==> src/rtl/csc_stream_pipe.sv <==
// csc_stream_pipe: 4-stage valid/ready colour-space converter between RGB, YUV (BT.601 full range) and CMY.
// Mode, sideband and original components travel with each pixel; every stage advances on a shared ce.
module csc_stream_pipe #(
  parameter int DATA_WIDTH = 8,
  parameter int USER_WIDTH = 2
) (
  input  logic                  clk,
  input  logic                  reset_n,
  input  logic                  in_valid,
  output logic                  in_ready,
  input  logic [DATA_WIDTH-1:0] in_c1,
  input  logic [DATA_WIDTH-1:0] in_c2,
  input  logic [DATA_WIDTH-1:0] in_c3,
  input  logic [1:0]            in_src,
  input  logic [1:0]            in_dst,
  input  logic [USER_WIDTH-1:0] in_user,
  output logic                  out_valid,
  input  logic                  out_ready,
  output logic [DATA_WIDTH-1:0] out_c1,
  output logic [DATA_WIDTH-1:0] out_c2,
  output logic [DATA_WIDTH-1:0] out_c3,
  output logic [USER_WIDTH-1:0] out_user,
  output logic                  out_err
);

  localparam int DW = DATA_WIDTH;
  localparam int PW = DATA_WIDTH + 12;
  localparam logic [1:0] SP_RGB = 2'd0;
  localparam logic [1:0] SP_YUV = 2'd1;
  localparam logic [1:0] SP_CMY = 2'd2;
  localparam logic [1:0] SP_RSV = 2'd3;

  typedef logic signed [PW-1:0] wide_t;

  typedef struct packed {
    logic [1:0]            src;
    logic [1:0]            dst;
    logic [USER_WIDTH-1:0] user;
    logic [DW-1:0]         o1;
    logic [DW-1:0]         o2;
    logic [DW-1:0]         o3;
  } side_t;

  localparam wide_t OFF_W = wide_t'(2 ** (DW - 1));
  localparam wide_t MAX_W = wide_t'(2 ** DW - 1);
  localparam wide_t RND_W = wide_t'(128);

  function automatic wide_t ext(input logic [DW-1:0] x);
    return $signed({{(PW-DW){1'b0}}, x});
  endfunction

  function automatic wide_t rshift8(input wide_t v);
    return (v + RND_W) >>> 4'd8;
  endfunction

  function automatic logic [DW-1:0] clamp(input wide_t v);
    logic [DW-1:0] r;
    if (v < wide_t'(0)) begin
      r = '0;
    end else if (v > MAX_W) begin
      r = '1;
    end else begin
      r = v[DW-1:0];
    end
    return r;
  endfunction

  logic          ce_s;
  logic          s1_valid_q, s1_valid_d, s2_valid_q, s2_valid_d, s3_valid_q, s3_valid_d;
  side_t         s1_side_q, s1_side_d, s2_side_q, s2_side_d, s3_side_q, s3_side_d;
  logic [DW-1:0] s1_c_q[3], s1_c_d[3];
  wide_t         s1_p_q[4], s1_p_d[4];
  logic [DW-1:0] s2_rgb_q[3], s2_rgb_d[3], s3_rgb_q[3], s3_rgb_d[3];
  wide_t         s3_p_q[9], s3_p_d[9];
  logic          out_valid_q, out_valid_d, out_err_q, out_err_d;
  logic [DW-1:0] out_c_q[3], out_c_d[3];
  logic [USER_WIDTH-1:0] out_user_q, out_user_d;

  assign ce_s     = ~out_valid_q | out_ready;
  assign in_ready = ce_s;

  // Stage 1: bring RGB/CMY to RGB, form the chroma products for a YUV source.
  always_comb begin
    wide_t dcb;
    wide_t dcr;
    s1_valid_d     = in_valid;
    s1_side_d.src  = in_src;
    s1_side_d.dst  = in_dst;
    s1_side_d.user = in_user;
    s1_side_d.o1   = in_c1;
    s1_side_d.o2   = in_c2;
    s1_side_d.o3   = in_c3;
    if (in_src == SP_CMY) begin
      s1_c_d[0] = ~in_c1;
      s1_c_d[1] = ~in_c2;
      s1_c_d[2] = ~in_c3;
    end else begin
      s1_c_d[0] = in_c1;
      s1_c_d[1] = in_c2;
      s1_c_d[2] = in_c3;
    end
    dcb       = ext(in_c2) - OFF_W;
    dcr       = ext(in_c3) - OFF_W;
    s1_p_d[0] = wide_t'(359) * dcr;
    s1_p_d[1] = wide_t'(88) * dcb;
    s1_p_d[2] = wide_t'(183) * dcr;
    s1_p_d[3] = wide_t'(454) * dcb;
  end

  // Stage 2: finalise RGB (only a YUV source needs arithmetic).
  always_comb begin
    wide_t y;
    s2_valid_d = s1_valid_q;
    s2_side_d  = s1_side_q;
    y          = ext(s1_c_q[0]);
    if (s1_side_q.src == SP_YUV) begin
      s2_rgb_d[0] = clamp(y + rshift8(s1_p_q[0]));
      s2_rgb_d[1] = clamp(y - rshift8(s1_p_q[1] + s1_p_q[2]));
      s2_rgb_d[2] = clamp(y + rshift8(s1_p_q[3]));
    end else begin
      s2_rgb_d = s1_c_q;
    end
  end

  // Stage 3: luma/chroma products from RGB.
  always_comb begin
    wide_t r;
    wide_t g;
    wide_t b;
    s3_valid_d = s2_valid_q;
    s3_side_d  = s2_side_q;
    s3_rgb_d   = s2_rgb_q;
    r          = ext(s2_rgb_q[0]);
    g          = ext(s2_rgb_q[1]);
    b          = ext(s2_rgb_q[2]);
    s3_p_d[0]  = wide_t'(77) * r;
    s3_p_d[1]  = wide_t'(150) * g;
    s3_p_d[2]  = wide_t'(29) * b;
    s3_p_d[3]  = wide_t'(-43) * r;
    s3_p_d[4]  = wide_t'(-85) * g;
    s3_p_d[5]  = wide_t'(128) * b;
    s3_p_d[6]  = wide_t'(128) * r;
    s3_p_d[7]  = wide_t'(-107) * g;
    s3_p_d[8]  = wide_t'(-21) * b;
  end

  // Stage 4: pick the destination form; same-space and reserved beats return the originals.
  always_comb begin
    wide_t ys;
    wide_t cbs;
    wide_t crs;
    out_valid_d = s3_valid_q;
    out_user_d  = s3_side_q.user;
    out_err_d   = 1'b0;
    ys          = rshift8(s3_p_q[0] + s3_p_q[1] + s3_p_q[2]);
    cbs         = rshift8(s3_p_q[3] + s3_p_q[4] + s3_p_q[5]) + OFF_W;
    crs         = rshift8(s3_p_q[6] + s3_p_q[7] + s3_p_q[8]) + OFF_W;
    out_c_d[0]  = s3_side_q.o1;
    out_c_d[1]  = s3_side_q.o2;
    out_c_d[2]  = s3_side_q.o3;
    if ((s3_side_q.src == SP_RSV) || (s3_side_q.dst == SP_RSV)) begin
      out_err_d = 1'b1;
    end else if (s3_side_q.src == s3_side_q.dst) begin
      out_err_d = 1'b0;
    end else begin
      case (s3_side_q.dst)
        SP_YUV: begin
          out_c_d[0] = clamp(ys);
          out_c_d[1] = clamp(cbs);
          out_c_d[2] = clamp(crs);
        end
        SP_CMY: begin
          out_c_d[0] = ~s3_rgb_q[0];
          out_c_d[1] = ~s3_rgb_q[1];
          out_c_d[2] = ~s3_rgb_q[2];
        end
        SP_RGB:  out_c_d = s3_rgb_q;
        default: out_c_d = s3_rgb_q;
      endcase
    end
  end

  // Pipeline registers: all stages hold together when the output is stalled.
  always_ff @(posedge clk or negedge reset_n) begin
    if (!reset_n) begin
      s1_valid_q  <= 1'b0;
      s2_valid_q  <= 1'b0;
      s3_valid_q  <= 1'b0;
      out_valid_q <= 1'b0;
      s1_side_q   <= '0;
      s2_side_q   <= '0;
      s3_side_q   <= '0;
      s1_c_q      <= '{default: '0};
      s1_p_q      <= '{default: '0};
      s2_rgb_q    <= '{default: '0};
      s3_rgb_q    <= '{default: '0};
      s3_p_q      <= '{default: '0};
      out_c_q     <= '{default: '0};
      out_user_q  <= '0;
      out_err_q   <= 1'b0;
    end else if (ce_s) begin
      s1_valid_q  <= s1_valid_d;
      s2_valid_q  <= s2_valid_d;
      s3_valid_q  <= s3_valid_d;
      out_valid_q <= out_valid_d;
      s1_side_q   <= s1_side_d;
      s2_side_q   <= s2_side_d;
      s3_side_q   <= s3_side_d;
      s1_c_q      <= s1_c_d;
      s1_p_q      <= s1_p_d;
      s2_rgb_q    <= s2_rgb_d;
      s3_rgb_q    <= s3_rgb_d;
      s3_p_q      <= s3_p_d;
      out_c_q     <= out_c_d;
      out_user_q  <= out_user_d;
      out_err_q   <= out_err_d;
    end else begin
      out_valid_q <= out_valid_q;
    end
  end

  assign out_valid = out_valid_q;
  assign out_c1    = out_c_q[0];
  assign out_c2    = out_c_q[1];
  assign out_c3    = out_c_q[2];
  assign out_user  = out_user_q;
  assign out_err   = out_err_q;

endmodule

==> config.mk <==
export PLATFORM = asap7
export DESIGN_NAME = csc_stream_pipe
export DESIGN_NICKNAME = d
export VERILOG_FILES = /design/src/rtl/csc_stream_pipe.sv
export SDC_FILE = /design/constraint.sdc
export NUM_CORES = 2
export LEC_CHECK = 0
export BUFFER_PORTS_ARGS = -buffer_cell BUFx4_ASAP7_75t_R
export CORE_ASPECT_RATIO = 0.6
export CORE_UTILIZATION = 64
export CORNER = BC
export CTS_CLUSTER_SIZE = 25
export DETAILED_ROUTE_END_ITERATION = 10
export PLACE_DENSITY = 0.81
export SKIP_CTS_REPAIR_TIMING = 1
export SLEW_MARGIN = 20
export SYNTH_ARGS = -nofsm -noshare
export SYNTH_HDL_FRONTEND = slang
export SYNTH_SLANG_ARGS = --single-unit
==> constraint.sdc <==
# times in ps, capacitances in fF
create_clock -name clk -period 707 [get_ports clk]
set_input_delay 141.4 -clock clk [delete_from_list [all_inputs] [get_ports clk]]
set_output_delay 141.4 -clock clk [all_outputs]
set_load 1 [all_outputs]
==> asap7_excerpts/config.mk <==
# Excerpt of asap7/config.mk
# The design's config.mk overrides what is set with ?=.
export DONT_USE_CELLS          = *x1p*_ASAP7* *xp*_ASAP7*
export DONT_USE_CELLS          += SDF* ICG*
export IO_PLACER_H             ?= M4
export IO_PLACER_V             ?= M5
export MIN_ROUTING_LAYER       ?= M2
export MIN_CLK_ROUTING_LAYER   ?= M4
export MAX_ROUTING_LAYER       ?= M7
==> asap7_excerpts/tech.lef <==
# Excerpt of asap7/lef/asap7_tech_1x_201209.lef
LAYER M1
  TYPE ROUTING ;
  DIRECTION VERTICAL ;
  PITCH 0.036 ;
  WIDTH 0.018 ;
END M1
LAYER M2
  TYPE ROUTING ;
  DIRECTION HORIZONTAL ;
  WIDTH 0.018 ;
  PITCH 0.045 0.036 ;
END M2
LAYER M3
  TYPE ROUTING ;
  DIRECTION VERTICAL ;
  PITCH 0.036 ;
  WIDTH 0.018 ;
END M3
LAYER M4
  TYPE ROUTING ;
  DIRECTION HORIZONTAL ;
  PITCH 0.048 ;
  WIDTH 0.024 ;
END M4
LAYER M5
  TYPE ROUTING ;
  DIRECTION VERTICAL ;
  PITCH 0.048 ;
  WIDTH 0.024 ;
END M5
LAYER M6
  TYPE ROUTING ;
  DIRECTION HORIZONTAL ;
  PITCH 0.064 ;
  WIDTH 0.032 ;
END M6
LAYER M7
  TYPE ROUTING ;
  DIRECTION VERTICAL ;
  PITCH 0.064 ;
  WIDTH 0.032 ;
  TYPE ROUTING ;
  DIRECTION VERTICAL ;
END M7
# Excerpt of asap7/lef/asap7sc7p5t_28_R_1x_220121a.lef
SITE asap7sc7p5t
  CLASS CORE ;
  SIZE 0.054 BY 0.270 ;
END asap7sc7p5t
==> asap7_excerpts/setRC.tcl <==
# Excerpt of asap7/setRC.tcl
# kohm/um and fF/um, for estimates until the routed wires are extracted.
set_layer_rc -layer M2 -resistance 4.62311E-02 -capacitance 1.84542E-01
set_layer_rc -layer M3 -resistance 3.63251E-02 -capacitance 1.53955E-01
set_layer_rc -layer M4 -resistance 2.03083E-02 -capacitance 1.89434E-01
set_layer_rc -layer M5 -resistance 1.93005E-02 -capacitance 1.71593E-01
set_layer_rc -layer M6 -resistance 1.18619E-02 -capacitance 1.76146E-01
set_layer_rc -layer M7 -resistance 1.25311E-02 -capacitance 1.47030E-01
set_wire_rc -signal -resistance 3.23151E-02 -capacitance 1.73323E-01
set_wire_rc -clock -resistance 5.13971E-02 -capacitance 1.44549E-01
==> asap7_excerpts/cells.lib <==
/* Parts of the Liberty data used for synthesis and timing (excerpt, values as in the source).
   Cells: for some kinds of gate, the type with the most instances after synthesis. Some cells of
   the worst setup path after layout are included. Some of that path's arcs have their delay table,
   with only the index points near the path's slews and loads. Of an arc's conditions, only those
   that set its delay on the path are kept. The other tables are samples, cut to their first index
   points. All files have the units and conditions of the first. Other cells, attributes and tables
   are omitted. */
/* asap7/lib/NLDM/asap7sc7p5t_AO_RVT_FF_nldm_211120.lib.gz */
library (asap7sc7p5t_AO_RVT_FF_nldm_211120) {
  delay_model : table_lookup;
  capacitive_load_unit (1,ff);
  leakage_power_unit : "1pW";
  time_unit : "1ps";
  voltage_unit : "1V";
  nom_temperature : 0;
  nom_voltage : 0.77;
  operating_conditions (PVT_0P77V_0C) {
    process : 1;
    temperature : 0;
    voltage : 0.77;
  }
  lu_table_template (delay_template_7x7_x1) {
    variable_1 : input_net_transition;
    variable_2 : total_output_net_capacitance;
  }
  cell (AO21x1_ASAP7_75t_R) {
    area : 0.08748;
    leakage_power () {
      value : 82.0151;
    }
    pin (Y) {
      direction : output;
      function : "(A1 * A2) + (B)";
      timing () {
        related_pin : "A2";
        timing_sense : positive_unate;
        timing_type : combinational;
        cell_fall (delay_template_7x7_x1) {
          index_1 ("10, 20");
          index_2 ("0.72, 1.44");
          values ( \
            "14.8948, 17.0571", \
            "17.4909, 19.6835" \
          );
        }
      }
    }
    pin (A1) {
      direction : input;
      capacitance : 0.620008;
    }
    pin (A2) {
      direction : input;
      capacitance : 0.634173;
    }
    pin (B) {
      direction : input;
      capacitance : 0.634463;
    }
  }
}
/* asap7/lib/NLDM/asap7sc7p5t_INVBUF_RVT_FF_nldm_220122.lib.gz */
library (asap7sc7p5t_INVBUF_RVT_FF_nldm_211120) {
  lu_table_template (delay_template_7x7_x1) {
    variable_1 : input_net_transition;
    variable_2 : total_output_net_capacitance;
  }
  cell (BUFx3_ASAP7_75t_R) {
    area : 0.08748;
    pin (Y) {
      direction : output;
      function : "A";
      timing () {
        related_pin : "A";
        timing_sense : positive_unate;
        timing_type : combinational;
        cell_fall (delay_template_7x7_x1) {
          index_1 ("20, 40, 80");
          index_2 ("5.76, 11.52, 23.04");
          values ( \
            "21.196, 26.0084, 35.091", \
            "26.0286, 30.9357, 40.0614", \
            "32.795, 37.8172, 47.0131" \
          );
        }
      }
    }
    pin (A) {
      direction : input;
      capacitance : 0.693513;
    }
  }
  cell (INVx1_ASAP7_75t_R) {
    area : 0.04374;
    leakage_power () {
      value : 32.6162;
    }
    pin (Y) {
      direction : output;
      function : "!A";
      timing () {
        related_pin : "A";
        timing_sense : negative_unate;
        timing_type : combinational;
        cell_fall (delay_template_7x7_x1) {
          index_1 ("10, 20");
          index_2 ("1.44, 2.88");
          values ( \
            "7.93671, 11.3697", \
            "10.1602, 14.3589" \
          );
        }
      }
    }
    pin (A) {
      direction : input;
      capacitance : 0.683716;
    }
  }
}
/* asap7/lib/NLDM/asap7sc7p5t_OA_RVT_FF_nldm_211120.lib.gz */
library (asap7sc7p5t_OA_RVT_FF_nldm_211120) {
  lu_table_template (delay_template_7x7_x1) {
    variable_1 : input_net_transition;
    variable_2 : total_output_net_capacitance;
  }
  cell (OA21x2_ASAP7_75t_R) {
    area : 0.10206;
    pin (Y) {
      direction : output;
      function : "(A1 * B) + (A2 * B)";
      timing () {
        related_pin : "B";
        timing_sense : positive_unate;
        timing_type : combinational;
        when : "(A1 * !A2)";
        cell_rise (delay_template_7x7_x1) {
          index_1 ("5, 10, 20");
          index_2 ("1.44, 2.88");
          values ( \
            "16.2206, 18.7715", \
            "17.1387, 19.688", \
            "18.9316, 21.4773" \
          );
        }
      }
    }
    pin (A1) {
      direction : input;
      capacitance : 0.618357;
    }
    pin (A2) {
      direction : input;
      capacitance : 0.64849;
    }
    pin (B) {
      direction : input;
      capacitance : 0.636321;
    }
  }
}
/* asap7/lib/NLDM/asap7sc7p5t_SIMPLE_RVT_FF_nldm_211120.lib.gz */
library (asap7sc7p5t_SIMPLE_RVT_FF_nldm_250407) {
  lu_table_template (delay_template_7x7) {
    variable_1 : input_net_transition;
    variable_2 : total_output_net_capacitance;
  }
  cell (AND2x2_ASAP7_75t_R) {
    area : 0.08748;
    cell_leakage_power : 91.3895;
    leakage_power () {
      value : 91.3895;
    }
    pin (Y) {
      direction : output;
      function : "(A * B)";
    }
    pin (A) {
      direction : input;
      capacitance : 0.565527;
    }
    pin (B) {
      direction : input;
      capacitance : 0.577011;
    }
  }
  cell (AND3x1_ASAP7_75t_R) {
    area : 0.08748;
    pin (Y) {
      direction : output;
      function : "(A * B * C)";
      timing () {
        related_pin : "B";
        timing_sense : positive_unate;
        timing_type : combinational;
        cell_rise (delay_template_7x7) {
          index_1 ("80, 160, 320");
          index_2 ("0.72, 1.44");
          values ( \
            "26.2325, 28.9676", \
            "31.7725, 34.6854", \
            "39.2848, 42.629" \
          );
        }
      }
    }
    pin (A) {
      direction : input;
      capacitance : 0.653322;
    }
    pin (B) {
      direction : input;
      capacitance : 0.612447;
    }
    pin (C) {
      direction : input;
      capacitance : 0.645417;
    }
  }
  cell (FAx1_ASAP7_75t_R) {
    area : 0.20412;
    pin (CON) {
      direction : output;
      function : "(!A * !B) + (!A * !CI) + (!B * !CI)";
      timing () {
        related_pin : "CI";
        timing_sense : negative_unate;
        timing_type : combinational;
        when : "(!A * B)";
        cell_rise (delay_template_7x7) {
          index_1 ("10, 20");
          index_2 ("5.76, 11.52, 23.04");
          values ( \
            "41.4159, 71.1427, 130.533", \
            "44.5427, 74.3594, 133.754" \
          );
        }
      }
    }
    pin (SN) {
      direction : output;
      function : "(A * B * !CI) + (A * !B * CI) + (!A * B * CI) + (!A * !B * !CI)";
    }
    pin (A) {
      direction : input;
      capacitance : 2.04328;
    }
    pin (B) {
      direction : input;
      capacitance : 2.24198;
    }
    pin (CI) {
      direction : input;
      capacitance : 1.65129;
    }
  }
  cell (XNOR2x2_ASAP7_75t_R) {
    area : 0.16038;
    cell_leakage_power : 154.365;
    leakage_power () {
      value : 154.365;
    }
    pin (Y) {
      direction : output;
      function : "(A * B) + (!A * !B)";
      timing () {
        related_pin : "A";
        timing_sense : non_unate;
        timing_type : combinational;
        cell_rise (delay_template_7x7) {
          index_1 ("5, 10, 20, 40, 80");
          index_2 ("1.44, 2.88, 5.76, 11.52");
          values ( \
            "20.7353, 23.0027, 27.0735, 34.8093", \
            "21.8907, 24.1635, 28.2302, 35.9698", \
            "23.9129, 26.1828, 30.26, 37.9975", \
            "26.8231, 29.0927, 33.1683, 40.911", \
            "31.0096, 33.2846, 37.3655, 45.1078" \
          );
        }
      }
    }
    pin (A) {
      direction : input;
      capacitance : 1.08224;
    }
    pin (B) {
      direction : input;
      capacitance : 1.01434;
    }
  }
}
/* asap7/lib/NLDM/asap7sc7p5t_SEQ_RVT_FF_nldm_220123.lib */
library (asap7sc7p5t_SEQ_RVT_FF_nldm_220123) {
  power_lut_template (passive_power_template_7x1) {
    variable_1 : input_transition_time;
  }
  cell (DFFASRHQNx1_ASAP7_75t_R) {
    area : 0.37908;
    leakage_power () {
      value : 190.671;
    }
    pin (QN) {
      direction : output;
      function : "IQN";
    }
    pin (CLK) {
      direction : input;
      capacitance : 0.503152;
      internal_power () {
        when : "(!D * !RESETN * !SETN * !QN)";
        rise_power (passive_power_template_7x1) {
          index_1 ("5, 10, 20");
          values ( \
            "0.3345, 0.32966, 0.324972" \
          );
        }
      }
    }
    pin (D) {
      direction : input;
      capacitance : 0.623429;
    }
    pin (RESETN) {
      direction : input;
      capacitance : 0.802909;
    }
    pin (SETN) {
      direction : input;
      capacitance : 1.16446;
    }
    ff (IQN,IQNN) {
      clear : "!SETN";
      clocked_on : "CLK";
      next_state : "!D";
      preset : "!RESETN";
    }
  }
}
======== Yosys cells after proc, flatten, opt, wreduce, memory -nomap -nowiden ========
Index checks and enable logic that the tools add are counted.
cells by class
  equal/unequal tests ..................... 7
  add/subtract/negate cells ............... 20
  bitwise operators ....................... 8
  $lt $le $gt $ge ......................... 12
  reduce and logical (&&, ||, !) cells .... 1
  $mul .................................... 11
  muxes and demuxes ....................... 18
operators with widths
  cell                                                         count
  adder 20 x 9 -> 20 bit, second input constant                6
  adder 20 bit                                                 5
  two-way mux 24 bit                                           4
  two-way mux 8 bit                                            12
  > comparator 13 x 9 -> 1 bit, second input constant          5
  less-than comparator 13 x 1 -> 1 bit, second input constant  5
  NOT 8 bit                                                    6
  case mux 24 bit (2 select lines)                             1
  multiplier 9 x 9 -> 18 bit, first input constant             2
  multiplier 8 x 9 -> 17 bit, first input constant             2
  multiplier 7 x 8 -> 15 bit, first input constant             2
  adder 12 x 9 -> 13 bit, second input constant                2
  adder 9 x 12 -> 13 bit                                       2
  adder 16 x 20 -> 20 bit                                      1
  adder 20 x 16 -> 20 bit                                      1
  multiplier 10 x 9 -> 19 bit, first input constant            1
  subtractor 8 x 8 -> 9 bit, second input constant             2
  multiplier 7 x 9 -> 16 bit, first input constant             1
  multiplier 6 x 9 -> 15 bit, first input constant             1
  multiplier 5 x 9 -> 14 bit, first input constant             1
  multiplier 5 x 8 -> 13 bit, first input constant             1
  subtractor 9 x 12 -> 13 bit                                  1
  > comparator 12 x 9 -> 1 bit, second input constant          1
  less-than comparator 12 x 1 -> 1 bit, second input constant  1
  other kinds (7)                                              11
storage, ports and cells
  logic and storage cells ................. 124
  input bits .............................. 34
  output and inout port bits .............. 29
  flip-flop bits (word level) ............. 408

======== Logic depth before layout (Yosys ltp) ========
  depth after elaboration ................. 10
  depth in mapped cells ................... 23
  mapped depth without buffers ............ 22

======== Least setup slack after synthesis ========
No wires, ideal clock.
  path type ............................... input to register
  from .................................... input port in_c3[4]
  to ...................................... register s1_p_q[74] (netlist bit)
  path buffers ............................ 4
  stages .................................. 19
  data arrival time ....................... 606.3 ps
  required time ........................... 692.3 ps
  path slack .............................. 86.0 ps
  setup time .............................. 14.7 ps
  cell sequence ........................... BUFx2 BUFx2 BUFx2 BUFx2 XOR2x2 XNOR2x2 XOR2x2 FAx1 AO31x2 AO31x2 AOI221x1 FAx1 INVx1 MAJx2 MAJx2 OA21x2 MAJx2 XOR2x2 AO21x1
on the way
  word-level cells in the longest chain between the ends .. 2
RTL lines
  element                      line  text
  start, declared              13    input logic [DATA_WIDTH-1:0] in_c3,
  subtractor 8 x 8 -> 9 bit    103   dcr = ext(in_c3) - OFF_W;
  multiplier 10 x 9 -> 19 bit  104   s1_p_d[0] = wide_t'(359) * dcr;
  end signal, assigned         210   s1_p_q <= s1_p_d;
  end, declared                72    wide_t s1_p_q[4], s1_p_d[4];
Every way passes these cells.
A chain may end at the register's enable or synchronous reset.

======== Final worst setup path ========
  from .................................... input port in_c3[6]
  to ...................................... register s1_p_q[34] (netlist bit)
on the way
  word-level cells in the longest chain between the ends .. 2
RTL lines
  element                     line  text
  subtractor 8 x 8 -> 9 bit   103
  multiplier 9 x 9 -> 18 bit  106   s1_p_d[2] = wide_t'(183) * dcr;
Every way passes these cells.

======== Cells and area after synthesis, for the excerpt's cell types ========
instances and area
  cell              count  total area (µm²)
  DFFASRHQNx1       322    122.064
  XNOR2x2           297    47.633
  INVx1             295    12.903
  AO21x1            271    23.707
  AND2x2            229    20.033
  FAx1              174    35.517
  OA21x2            155    15.819
  AND3x1            95     8.311
  BUFx3             1      0.087
  other types (38)  1505   164.462
  total             3344   450.537

======== Cell delays on the worst setup path of the routed design ========
Loads are pin plus wire capacitance. Wire resistance can move a delay away from a plain table lookup.
start of the path
  path type ............................... input to register
  input arrival ........................... 141.4 ps
arc by arc
  cell     pins       edge in and out  input wire delay (ps)  input slew (ps)  output load (fF)  arc delay (ps)
  BUFx4    A to Y     rise to rise     0.0                    0.1              19.53             27.0
  XNOR2x2  A to Y     rise to rise     4.1                    39.3             3.60              29.8
  INVx1    A to Y     rise to fall     0.4                    16.1             1.93              10.5
  FAx1     CI to CON  fall to rise     0.2                    13.7             9.60              61.9
  FAx1     CON to SN  rise to fall     0.0                    129.0            1.61              27.1
  BUFx3    A to Y     fall to fall     0.1                    39.3             6.40              26.3
  XNOR2x2  A to Y     fall to rise     0.2                    15.1             1.17              22.5
  XNOR2x2  B to Y     rise to fall     0.1                    8.9              2.36              27.0
  FAx1     B to CON   fall to rise     0.2                    11.6             3.06              29.0
  FAx1     B to SN    rise to rise     0.4                    49.6             5.35              92.4
  AND3x1   B to Y     rise to rise     0.5                    112.3            0.83              28.9
  INVx1    A to Y     rise to fall     0.1                    11.4             1.52              8.4
  AO21x1   A2 to Y    fall to fall     0.2                    10.5             0.77              15.2
  OA21x2   B to Y     fall to fall     0.1                    8.6              1.30              13.4
  OAI22x1  B1 to Y    fall to rise     0.1                    8.2              1.23              11.1
  MAJx2    C to Y     rise to rise     0.1                    33.7             2.41              23.8
  MAJx2    C to Y     rise to rise     0.2                    12.3             0.73              17.4
  AO221x1  A2 to Y    rise to rise     0.1                    8.2              0.92              21.0
  OA21x2   B to Y     rise to rise     0.1                    11.2             0.70              16.0
end of the path
  data arrival time ....................... 657.6 ps
  required time ........................... 762.2 ps
  path slack .............................. 104.5 ps

==> results.yml <==
run_status:
  status: "complete, no violations"
floorplanning:
  start_util: 0.6509
  core_area_sq_um: 692.2
  die_w_microns: 36.25
  num_rows: 75
  io_pins: 63
  die_area_sq_um: 817.6
  die_h_microns: 22.55
cells_and_area:
  final_cell_mix: "DFFASRHQNx1, TIEHIx1, XNOR2x2"
  final_cells: 3764
  antenna_cells: 0
  fin_nets: 3774
  final_area_sq_um: 471.2
  areaGrowthSynthToFinish_pct: 4.592
  drive_gt1_frac: 0.3468
synthesis:
  synth_comb_area_leader: "compound AO/OA/AOI/OAI gates"
  async_flop_share: 1.000
  synthSimpleGateAreaFrac: 0.1909
  synth_top_flop_cell: "DFFASRHQNx1"
  synth_xor_area_frac: 0.1622
  ys_ff_latch: 322
  synth_cell_types: 47
  postSynthCellCount: 3344
  ys_warn_count: 1
  ys_seq_area_frac: 0.2709
  synth.avg_cell_area_sq_um: 0.1347
  synth_adder_area_share: 0.1013
  synth_compound_area_frac: 0.2105
  syn-cell-area_sq_um: 450.5
routing:
  vias_per_cell: 8.471
  routed_wl_microns: 10090
  drc: 0
  routed-via-count: 31884
  wl_per_cell_microns: 2.681
  ant_nets: 0
  drtIter0Drc: 1027
  drtPass1Iterations: 4
clocking:
  root_buffer: "BUFx8"
  cts_sinks: 322
  clockBufferDepth: 3
  numCtsBuffers: 18
  cts_tree: "done"
  htree_levels: 1
  clk_pin_slew_ps: 18
  clock_latency_ps: 73
timing:
  finalMaxSlewViolations: 0
  hold_viol_final: 0
  grt_setup_unrepaired: "false"
  slew_headroom: 0.2313
  finalClockSkew_ps: 9.081
  setup_viol: 0
  setup_tns_ps: 0
  finalCriticalPeriod_ps: 602.5
  tightest_slew_ps: 246.0
  period_share: 0.8521
  fmax_mhz: 1660
critical_path:
  r2r-start: "s2_rgb_q[13]$_DFFE_PN0P_"
  r2r_setup_slack_ps: 134
  rr_worst_depth: 12
  reg2reg_to: "s3_p_q[34]$_DFFE_PN0P_"
  cp-end-kind: "register"
  cp.arrival_ps: 658
  worstPathRequired_ps: 762
  crit_type: "input port to register"
  path_max_fanout: 20
  startpoint_type: "input port"
global_routing:
  gr-total-overflow: 0
  grt_pass1_vias: 27677
  grt_pass1_wl_microns: 15450
  track_usage: 0.1463
  grt_max_degree: 160
hold_path:
  hold_class: "register to register"
  min_to: "s3_side_q[8]$_DFFE_PN0P_"
  hold_depth: 1
  min_from: "s2_side_q[8]$_DFFE_PN0P_"
placement:
  place.gp.congestion: 0.6449
  place_area_sq_um: 463.1
  placedCellCount: 3731
  dp_hpwl_microns: 7765
  port_buffers: 62
flow_run:
  max_cap_viol_count: 0
worst max path at each step:
stage,startpoint,end,slack (ps),cells past startpoint
3_3_place_gp,in_c3[7],s1_p_q[34]$_DFFE_PN0P_,53,18
2_1_floorplan,in_c3[4],s1_p_q[74]$_DFFE_PN0P_,86,19
4_1_cts,in_c3[6],s1_p_q[34]$_DFFE_PN0P_,112,18
6_report,in_c3[6],s1_p_q[34]$_DFFE_PN0P_,105,18
5_1_grt,in_c3[5],s1_p_q[34]$_DFFE_PN0P_,90,17
3_5_place_dp,in_c3[6],s1_p_q[34]$_DFFE_PN0P_,40,18
cell usage after synthesis, types with 126 or more instances:
library cell  number  area, sq um
AND2x2           229        20.03
AO21x1           271        23.71
AOI21x1          147        17.15
BUFx2            200        14.58
DFFASRHQNx1      322        122.1
FAx1             174        35.52
INVx1            295        12.90
NAND2x1          186        16.27
NOR2x1           181        15.83
OA21x2           155        15.82
OR3x1            126        11.02
XNOR2x2          297        47.63
XOR2x2           152        24.38
cell type report:
type | instances | area (sq um)
multi-input cells | 2515 | 299.6
fillers | 3392 | 221.0
flip-flops and latches | 322 | 122.1
tie cells | 322 | 14.08
inverters | 295 | 12.93
repair buffers | 92 | 9.929
clock buffers | 23 | 6.211
well taps | 188 | 5.482
clock inverters | 7 | 0.9477
worst max-delay path, cell delays in order:
cell and delay, ps:
BUFx4 27, XNOR2x2 30, INVx1 11, FAx1 89, BUFx3 26, XNOR2x2 22, XNOR2x2 27, FAx1 29
FAx1 92, AND3x1 29, INVx1 8, AO21x1 15, OA21x2 13, OAI22x1 11, MAJx2 24, MAJx2 17
AO221x1 21, OA21x2 16
through the flow:
step                      hold WS (ps)    util  worst slack [ps]
after global routing             35.45  0.6808             89.55
after CTS                        33.56  0.6794             112.2
after floorplan                  35.57       -             86.00
final                            32.73  0.6808             104.5
after global placement           36.42  0.6690             52.57
after detailed placement         37.32  0.6690             40.06
layer usage:
layer / vias up / share of wire / wire, microns / global-route usage
M5: 4 / 0.011 / 116 / 0.01033
M1: 10897 / - / - / -
M2: 17998 / 0.35 / 3576 / 0.3846
M7: - / 0 / 0 / 0
M3: 2818 / 0.45 / 4524 / 0.2642
M4: 167 / 0.19 / 1869 / 0.06388
M6: 0 / 0.00020 / 2 / 0
registers in the layout (all words and copies together) (netlist names), 2 cells and up:
name / flops
out_c1: 8
s3_side_q: 28
out_user_d: 2
s3_rgb_q: 16
s2_rgb_q: 24
s1_p_q: 42
s1_side_q: 30
s1_c_q: 24
out_c2: 8
out_c3: 8
out_user: 2
s2_side_q: 30
s3_p_q: 95
logic make-up after synthesis:
| family | after synthesis |
|---|---|
| and+or+nand+nor | 960 |
| AOI/OAI and AO/OA | 849 |
| xor gates and xnor gates | 455 |
| buffers and inverters | 506 |
| DFF | 322 |
| adders and majority gates | 251 |
| other | 1 |
Power is left out: the tool's default activity adds up to more than one toggle a clock period on the data nets, which glitch-free logic cannot reach.
